**config.mk**
```make
export PLATFORM = asap7
export DESIGN_NAME = controle_multiciclo
export DESIGN_NICKNAME = d
export VERILOG_FILES = /design/src/rtl/nrisc_pkg.sv /design/src/rtl/controle_multiciclo_contador_espera.sv /design/src/rtl/controle_multiciclo.sv
export SDC_FILE = /design/constraint.sdc
export NUM_CORES = 1
export LEC_CHECK = 0
export BUFFER_PORTS_ARGS = -buffer_cell BUFx2_ASAP7_75t_R
export CAP_MARGIN = 20
export CORE_AREA = 1 1 7 7.2
export CORNER = TC
export CTS_CLUSTER_DIAMETER = 5
export DETAILED_ROUTE_END_ITERATION = 10
export DIE_AREA = 0 0 8 8.2
export GPL_ROUTABILITY_DRIVEN = 0
export SYNTH_ARGS = -nofsm -noshare
export SYNTH_HDL_FRONTEND = slang
export SYNTH_SLANG_ARGS = --single-unit
```
**constraint.sdc**
```tcl
# times in ps, capacitances in fF
create_clock -name clk -period 390 [get_ports clk]
set_input_delay 58.5 -clock clk [delete_from_list [all_inputs] [get_ports clk]]
set_output_delay 58.5 -clock clk [all_outputs]
set_load 0.5 [all_outputs]
```
**src/rtl/nrisc_pkg.sv**
```systemverilog
// Shared nRISC control definitions: opcodes, FSM state codes, mux select codes
// and the control-word layout driven by the multicycle controller.
package nrisc_pkg;

  localparam int unsigned OP_W  = 3;
  localparam int unsigned ST_W  = 4;
  localparam int unsigned SEL_W = 2;

  localparam logic [OP_W-1:0] OP_ARITH = 3'b000;
  localparam logic [OP_W-1:0] OP_LOGIC = 3'b001;
  localparam logic [OP_W-1:0] OP_LW    = 3'b010;
  localparam logic [OP_W-1:0] OP_SW    = 3'b011;
  localparam logic [OP_W-1:0] OP_BEQ   = 3'b100;
  localparam logic [OP_W-1:0] OP_J     = 3'b101;
  localparam logic [OP_W-1:0] OP_RSVD  = 3'b110;
  localparam logic [OP_W-1:0] OP_HALT  = 3'b111;

  localparam logic [ST_W-1:0] S_INIT     = 4'd0;
  localparam logic [ST_W-1:0] S_FETCH    = 4'd1;
  localparam logic [ST_W-1:0] S_DECODE   = 4'd2;
  localparam logic [ST_W-1:0] S_EXEC_R   = 4'd3;
  localparam logic [ST_W-1:0] S_WB_R     = 4'd4;
  localparam logic [ST_W-1:0] S_MEM_ADDR = 4'd5;
  localparam logic [ST_W-1:0] S_MEM_RD   = 4'd6;
  localparam logic [ST_W-1:0] S_MEM_WB   = 4'd7;
  localparam logic [ST_W-1:0] S_MEM_WR   = 4'd8;
  localparam logic [ST_W-1:0] S_BRANCH   = 4'd9;
  localparam logic [ST_W-1:0] S_JUMP     = 4'd10;
  localparam logic [ST_W-1:0] S_HALT     = 4'd11;

  localparam logic [SEL_W-1:0] ULAOP_ARITH   = 2'b00;
  localparam logic [SEL_W-1:0] ULAOP_LOGIC   = 2'b01;
  localparam logic [SEL_W-1:0] ULAOP_ADD     = 2'b10;
  localparam logic [SEL_W-1:0] ULAOP_ADD_MEM = 2'b11;

  localparam logic [SEL_W-1:0] SRCB_REG = 2'b00;
  localparam logic [SEL_W-1:0] SRCB_ONE = 2'b01;
  localparam logic [SEL_W-1:0] SRCB_IMM = 2'b10;
  localparam logic [SEL_W-1:0] SRCB_BR  = 2'b11;

  localparam logic [SEL_W-1:0] PCSRC_ALU    = 2'b00;
  localparam logic [SEL_W-1:0] PCSRC_ULAOUT = 2'b01;
  localparam logic [SEL_W-1:0] PCSRC_JUMP   = 2'b10;

  typedef struct packed {
    logic             pc_write;
    logic             pc_write_cond;
    logic             iord;
    logic             mem_read;
    logic             mem_write;
    logic             ir_write;
    logic             reg_write;
    logic             mem_to_reg;
    logic             ula_src_a;
    logic [SEL_W-1:0] ula_src_b;
    logic [SEL_W-1:0] ula_op;
    logic             forca_sub;
    logic [SEL_W-1:0] pc_source;
    logic             halted;
    logic             ilegal;
  } ctrl_t;

  // States that wait on the memory handshake and feed the timeout counter.
  function automatic logic is_mem_state(input logic [ST_W-1:0] s);
    return (s == S_FETCH) || (s == S_MEM_RD) || (s == S_MEM_WR);
  endfunction

endpackage

```
**src/rtl/controle_multiciclo_contador_espera.sv**
```systemverilog
// Saturating wait counter for memory handshakes; tc_o flags WAIT_MAX reached.
module contador_espera #(
  parameter int unsigned CW       = 4,
  parameter int unsigned WAIT_MAX = 15
) (
  input  logic clk,
  input  logic reset,
  input  logic clr_i,
  input  logic en_i,
  output logic tc_o
);

  logic [CW-1:0] cnt_q, cnt_d;

  assign tc_o = (cnt_q == CW'(WAIT_MAX));

  always_comb begin
    cnt_d = cnt_q;
    if (clr_i) begin
      cnt_d = '0;
    end else if (en_i && !tc_o) begin
      cnt_d = cnt_q + CW'(1);
    end
  end

  always_ff @(posedge clk) begin
    if (reset) begin
      cnt_q <= '0;
    end else begin
      cnt_q <= cnt_d;
    end
  end

endmodule

```
**src/rtl/controle_multiciclo.sv**
```systemverilog
// Multicycle control FSM for the nRISC datapath: sequences each instruction and
// decodes the per-state datapath enables; halts on HALT or memory timeout.
module controle_multiciclo
  import nrisc_pkg::*;
#(
  parameter int unsigned WAIT_MAX = 15,
  parameter int unsigned CW       = 4
) (
  input  logic       clk,
  input  logic       reset,
  input  logic [2:0] Opcode,
  input  logic       Zero,
  input  logic       mem_ready,
  output logic       PCWrite,
  output logic       PCWriteCond,
  output logic       IorD,
  output logic       MemRead,
  output logic       MemWrite,
  output logic       IRWrite,
  output logic       RegWrite,
  output logic       MemtoReg,
  output logic       ULASrcA,
  output logic [1:0] ULASrcB,
  output logic [1:0] ULAOp,
  output logic       ForcaSub,
  output logic [1:0] PCSource,
  output logic       Halted,
  output logic       Erro,
  output logic       Ilegal,
  output logic [3:0] Estado
);

  logic [ST_W-1:0] state_q, state_d;
  logic            erro_q, erro_d;
  logic            tc;
  logic            wait_c;
  logic            timeout_c;
  ctrl_t           ctrl_c;

  // Zero is consumed by the datapath's PCWriteCond gate, not by the FSM.
  logic unused_zero;
  assign unused_zero = Zero;

  assign wait_c    = is_mem_state(state_q) && !mem_ready;
  assign timeout_c = wait_c && tc;

  contador_espera #(
    .CW       (CW),
    .WAIT_MAX (WAIT_MAX)
  ) u_contador_espera (
    .clk   (clk),
    .reset (reset),
    .clr_i (state_d != state_q),
    .en_i  (wait_c),
    .tc_o  (tc)
  );

  // Next-state logic
  always_comb begin
    state_d = state_q;
    erro_d  = erro_q | timeout_c;
    case (state_q)
      S_INIT:     state_d = S_FETCH;
      S_FETCH: begin
        if (mem_ready)      state_d = S_DECODE;
        else if (tc)        state_d = S_HALT;
      end
      S_DECODE: begin
        case (Opcode)
          OP_ARITH, OP_LOGIC: state_d = S_EXEC_R;
          OP_LW, OP_SW:       state_d = S_MEM_ADDR;
          OP_BEQ:             state_d = S_BRANCH;
          OP_J:               state_d = S_JUMP;
          OP_HALT:            state_d = S_HALT;
          OP_RSVD:            state_d = S_FETCH;
          default:            state_d = S_FETCH;
        endcase
      end
      S_EXEC_R:   state_d = S_WB_R;
      S_WB_R:     state_d = S_FETCH;
      S_MEM_ADDR: state_d = (Opcode == OP_SW) ? S_MEM_WR : S_MEM_RD;
      S_MEM_RD: begin
        if (mem_ready)      state_d = S_MEM_WB;
        else if (tc)        state_d = S_HALT;
      end
      S_MEM_WB:   state_d = S_FETCH;
      S_MEM_WR: begin
        if (mem_ready)      state_d = S_FETCH;
        else if (tc)        state_d = S_HALT;
      end
      S_BRANCH:   state_d = S_FETCH;
      S_JUMP:     state_d = S_FETCH;
      S_HALT:     state_d = S_HALT;
      default:    state_d = S_INIT;
    endcase
  end

  always_ff @(posedge clk) begin
    if (reset) begin
      state_q <= S_INIT;
      erro_q  <= 1'b0;
    end else begin
      state_q <= state_d;
      erro_q  <= erro_d;
    end
  end

  // Output decode from the state register; FETCH loads and Ilegal are gated
  always_comb begin
    ctrl_c = '0;
    case (state_q)
      S_FETCH: begin
        ctrl_c.mem_read  = 1'b1;
        ctrl_c.iord      = 1'b0;
        ctrl_c.ula_src_a = 1'b0;
        ctrl_c.ula_src_b = SRCB_ONE;
        ctrl_c.ula_op    = ULAOP_ADD;
        ctrl_c.pc_source = PCSRC_ALU;
        ctrl_c.ir_write  = mem_ready;
        ctrl_c.pc_write  = mem_ready;
      end
      S_DECODE: begin
        ctrl_c.ula_src_a = 1'b0;
        ctrl_c.ula_src_b = SRCB_BR;
        ctrl_c.ula_op    = ULAOP_ADD;
        ctrl_c.ilegal    = (Opcode == OP_RSVD);
      end
      S_EXEC_R: begin
        ctrl_c.ula_src_a = 1'b1;
        ctrl_c.ula_src_b = SRCB_REG;
        ctrl_c.ula_op    = Opcode[0] ? ULAOP_LOGIC : ULAOP_ARITH;
      end
      S_WB_R: begin
        ctrl_c.reg_write  = 1'b1;
        ctrl_c.mem_to_reg = 1'b0;
      end
      S_MEM_ADDR: begin
        ctrl_c.ula_src_a = 1'b1;
        ctrl_c.ula_src_b = SRCB_IMM;
        ctrl_c.ula_op    = ULAOP_ADD_MEM;
      end
      S_MEM_RD: begin
        ctrl_c.mem_read = 1'b1;
        ctrl_c.iord     = 1'b1;
      end
      S_MEM_WB: begin
        ctrl_c.reg_write  = 1'b1;
        ctrl_c.mem_to_reg = 1'b1;
      end
      S_MEM_WR: begin
        ctrl_c.mem_write = 1'b1;
        ctrl_c.iord      = 1'b1;
      end
      S_BRANCH: begin
        ctrl_c.ula_src_a     = 1'b1;
        ctrl_c.ula_src_b     = SRCB_REG;
        ctrl_c.ula_op        = ULAOP_ARITH;
        ctrl_c.forca_sub     = 1'b1;
        ctrl_c.pc_write_cond = 1'b1;
        ctrl_c.pc_source     = PCSRC_ULAOUT;
      end
      S_JUMP: begin
        ctrl_c.pc_write  = 1'b1;
        ctrl_c.pc_source = PCSRC_JUMP;
      end
      S_HALT:  ctrl_c.halted = 1'b1;
      default: ctrl_c = '0;
    endcase
  end

  assign PCWrite     = ctrl_c.pc_write;
  assign PCWriteCond = ctrl_c.pc_write_cond;
  assign IorD        = ctrl_c.iord;
  assign MemRead     = ctrl_c.mem_read;
  assign MemWrite    = ctrl_c.mem_write;
  assign IRWrite     = ctrl_c.ir_write;
  assign RegWrite    = ctrl_c.reg_write;
  assign MemtoReg    = ctrl_c.mem_to_reg;
  assign ULASrcA     = ctrl_c.ula_src_a;
  assign ULASrcB     = ctrl_c.ula_src_b;
  assign ULAOp       = ctrl_c.ula_op;
  assign ForcaSub    = ctrl_c.forca_sub;
  assign PCSource    = ctrl_c.pc_source;
  assign Halted      = ctrl_c.halted;
  assign Ilegal      = ctrl_c.ilegal;
  assign Erro        = erro_q;
  assign Estado      = state_q;

endmodule

```
==> metrics.yaml, run 1 <==
synth_fa_ha_area_frac: 0
cts_setup_buffers: 0
cap_violations: 0
grt-ovfl-total: 0
row_count: 22
die_h_um: 8.20
setup_viol: 0
io_buffer_count: 28
synth_common_cells: "INVx1 (11), AND3x1 (10), DFFHQNx1 (9)"
cp-start-kind: "register"
root_buffer: "BUFx2"
ant_nets: 0
wl_m2_um: 124
fin_crit_ps: 338
seq_area_um2: 2.62
tightest_slew_ps: 103
worstReg2RegStart: "Estado[1]"
yosysWarnings: 1
arrival_ps: 279
track_usage: 0.0581
n_fill_cell: 181
grt_pass1_wl_um: 497
tns_ps: 0
synth_comb_area_leader: "simple AND/OR/NAND/NOR gates"
synth_top_cell_area_share: 0.191
synth_seq_area_share: 0.191
grt_max_degree: 13
die_x_um: 8
syn-num-nets: 132
finalMaxSlewViolations: 0
min_period_over_period: 0.866
antennaDiodeCount: 0
yosys.area.top_type: "DFFHQNx1"
dpl.hpwl_um: 235
synth_xor_area_frac: 0.0362
viasPerCell: 5.84
synth-compound-area-share: 0.245
ys_ff_latch: 9
power.density_nw_per_um2: 5290
yosys.area_share.simple: 0.406
wl_m4_um: 28
ff2ff_path_depth: 7
multi_input_area_um2: 9.42
drc: 0
p_total_uw: 89.4
first_pass_iters: 2
grt_pass1_vias: 1121
synthFlopType: "DFFHQNx1"
syn_area_per_cell_um2: 0.110
finalHoldViolCount: 0
synthArstFlopShare: 0
clk_latency_ps: 39
required_ps: 332
critPathKind: "reg2out"
synth_most_common_cell: "INVx1"
synth_area_leaders: "DFFHQNx1 (19%), AND3x1 (6.4%), AND2x2 (5.1%)"
status: "completed"
core_area_um2: 35.3
worst_slack_ps: 52.3
crit_start: "Estado[3]"
numCtsBuffers: 3
max-clock-path-buffers: 2
syn_inst: 125
drt-initial-drc-count: 25
vdd_drop_max_mv: 1.35
p_leak_nw: 16.6
htree_levels: 1
clkTransAtPathRegs_ps: 19
initial_core_util: 0.388
cts_tree: "done"
hold_slack_ps: 37.0
preCtsSetupSlack_ps: 74.4
wl_per_cell_um: 1.49
slew_headroom: 0.678
num_vias: 1144
hp-class: "in2reg"
rr_endpoint: "u_contador_espera.cnt_q[1]"
drive_above_1_share: 0.493
fmax_mhz: 2960
finalWirelength_um: 293
reg2reg_slack_ps: 75
die_area_um2: 65.6
syn_to_final_growth_pct: 23.3
ios: 30
cts_resized: 0
synth.distinct_cells: 36
fin_skew_ps: 2.62
rsz0062_at_grt: "no"
nNetsFinal: 160
end_kind: "output pin"
wl_m3_um: 130
endpoint: "IorD"
synth_area_um2: 13.7
crit_path_max_fanout: 12
hold_buffers: 0
numClockSinks: 9
==> per-layer routing <==
layer / share of wire / vias up / global-route usage
M6: 0 / 0 / 0
M1: - / 485 / -
M5: 0.034 / 0 / 0.0231
M3: 0.44 / 67 / 0.103
M4: 0.096 / 13 / 0.0221
M7: 0 / - / 0
M2: 0.42 / 579 / 0.137
==> worst min-delay path by stage <==
| stage | startpoint | end | slack, ps | cells past startpoint |
|---|---|---|---|---|
| finish | reset | Estado[0] | 37 | 2 |
| global route | reset | Estado[0] | 37 | 2 |
| CTS | reset | Estado[0] | 37 | 2 |
| detailed placement | Erro | Erro | 69 | 2 |
| global placement | Erro | Erro | 66 | 2 |
| floorplan | Erro | Erro | 65 | 2 |
==> cell families after synthesis <==
family	count (synthesis)
AO/OA/AOI/OAI	28
XOR/XNOR	3
buffers and inverters	26
flip-flops	9
AND/OR/NAND/NOR	59
==> cell usage in the layout, fill, tap and decap left out, types with 2 or more instances in the layout <==
| master | instances |
|---|---|
| BUFx3 | 4 |
| AND3x1 | 10 |
| BUFx2 | 32 |
| OA211x2 | 2 |
| AND3x2 | 5 |
| OR4x1 | 4 |
| NOR2x1 | 5 |
| AOI21x1 | 6 |
| OR2x2 | 6 |
| DFFHQNx1 | 9 |
| NAND2x1 | 7 |
| INVx2 | 4 |
| OR3x1 | 5 |
| INVx1 | 11 |
| AND2x2 | 8 |
| AO21x1 | 6 |
| OA21x2 | 4 |
| AND4x1 | 3 |
| AND4x2 | 3 |
| AO32x1 | 2 |
| OAI21x1 | 2 |
==> report_power, final <==
part	internal, mW	switching [mW]
Clock	0.0104	0.00970
Combinational	0.0191	0.0179
Sequential	0.0291	0.00318
Total	0.0586	0.0308
==> sequential cells by signal (all words and copies together) (netlist names) <==
name / count
Estado: 4
u_contador_espera.cnt_q: 4
Erro: 1
==> area by class of cell <==
type | count | share of cell area
Multi-Input combinational cell | 90 | 0.557
Sequential cell | 9 | 0.155
Timing Repair Buffer | 32 | 0.142
Tap cell | 44 | 0.0759
Inverter | 17 | 0.0526
Clock buffer | 4 | 0.0173
==> metrics by stage <==
| stage | cells | instance area, µm² | utilization |
|---|---|---|---|
| global route | 196 | 16.9 | 0.479 |
| CTS | 196 | 16.9 | 0.479 |
| floorplan | 125 | 13.7 | - |
| global placement | 192 | 16.6 | 0.471 |
| finish | 196 | 16.9 | 0.479 |
| detailed placement | 192 | 16.6 | 0.471 |
==> worst max-delay path, cell delays in order, from the launching register on <==
cell and delay, ps:
DFFHQNx1 93, INVx2 41, OR4x1 52, AND2x2 27, INVx1 8, BUFx2 17
(Power assumes the default switching activity.)
==> run 2, diff against run 1 <==
--- a/config.mk
+++ b/config.mk
@@ -13,6 +13,7 @@
 export DETAILED_ROUTE_END_ITERATION = 10
 export DIE_AREA = 0 0 8 8.2
 export GPL_ROUTABILITY_DRIVEN = 0
+export RECOVER_POWER = 50
 export SYNTH_ARGS = -nofsm -noshare
 export SYNTH_HDL_FRONTEND = slang
 export SYNTH_SLANG_ARGS = --single-unit
==> metrics.yaml, run 2 (synthesis results as in run 1) <==
slew_headroom: 0.695
finalHoldViolCount: 0
crit_path_max_fanout: 10
fin_skew_ps: 2.62
critical-path-top-delay-family: "simple AND/OR/NAND/NOR gates"
critPathKind: "reg2out"
drt-initial-drc-count: 25
cts_tree: "done"
finalWirelength_um: 294
hold_buffers: 0
power.density_nw_per_um2: 5280
track_usage: 0.0581
tightest_slew_ps: 97.8
die_h_um: 8.20
die_x_um: 8
num_vias: 1141
dpl.hpwl_um: 235
final_common_cell: "BUFx2"
grt_pass1_wl_um: 497
final_cell_area_um2: 16.8
wl_per_cell_um: 1.50
final_cell_mix: "BUFx2 (34), INVx1 (12), AND3x1 (10), DFFHQNx1 (9), AND2x2 (8)"
antennaDiodeCount: 0
end_kind: "output pin"
arrival_ps: 297
hold_slack_ps: 37.1
rsz0062_at_grt: "no"
drive_above_1_share: 0.480
io_buffer_count: 28
cts_setup_buffers: 0
cts_resized: 0
worst_slack_ps: 34.7
status: "completed"
root_buffer: "BUFx2"
numClockSinks: 9
row_count: 22
clk_latency_ps: 39
fin_crit_ps: 355
grt_max_degree: 13
initial_core_util: 0.388
crit_slowest_cell: "DFFHQNx1"
hold_depth: 2
slowest_delay_ps: 87
place_inst: 192
ant_nets: 0
hp-class: "in2reg"
cp-start-kind: "register"
critical_path_buf_inv_count: 2
nNetsFinal: 160
final_cell_count_no_fill: 196
fmax_mhz: 2810
grt-ovfl-total: 0
required_ps: 332
finalMaxSlewViolations: 0
htree_levels: 1
clkTransAtPathRegs_ps: 19
syn_to_final_growth_pct: 22.8
preCtsSetupSlack_ps: 74.4
post-route-util: 0.477
drc: 0
max-clock-path-buffers: 2
tns_ps: 0
grt_pass1_vias: 1121
die_area_um2: 65.6
p_total_uw: 88.9
first_pass_iters: 2
placed_area_um2: 16.6
viasPerCell: 5.82
path_cells: "INVx1, AND4x2, AND2x2, OR2x2, BUFx2"
ff2ff_path_depth: 6
vdd_drop_max_mv: 1.35
cap_violations: 0
core_area_um2: 35.3
cp.depth: 5
p_leak_nw: 16.3
ios: 30
min_period_over_period: 0.911
numCtsBuffers: 3
setup_viol: 0
run 2: area by class of cell:
cell class	instances	area, µm²
multi-input cells	90	9.40
fillers	183	18.5
well taps	44	1.28
flip-flops and latches	9	2.62
clock buffers	4	0.292
inverters	17	0.860
repair buffers	32	2.36
run 2: path summary, 6_finish.rpt:
path / startpoint / end / slack [ps]
worst min-delay path: reset / Estado[0] / 37
worst max-delay path: Estado[0] / PCWrite / 35
worst max register to register: Estado[0] / u_contador_espera.cnt_q[3] / 52
worst min register to register: Erro / Erro / 68
run 2: routing by layer:
| metal | wire [µm] | vias up | GRT usage |
|---|---|---|---|
| M7 | 0 | - | 0 |
| M6 | 0 | 0 | 0 |
| M5 | 10 | 0 | 0.0231 |
| M4 | 27 | 13 | 0.0221 |
| M3 | 131 | 63 | 0.103 |
| M2 | 123 | 580 | 0.137 |
| M1 | - | 485 | - |
run 2: where the power goes:
| part | switching [mW] | internal [mW] |
|---|---|---|
| registers | 0.00296 | 0.0291 |
| clock network | 0.00970 | 0.0104 |
| logic | 0.0179 | 0.0188 |
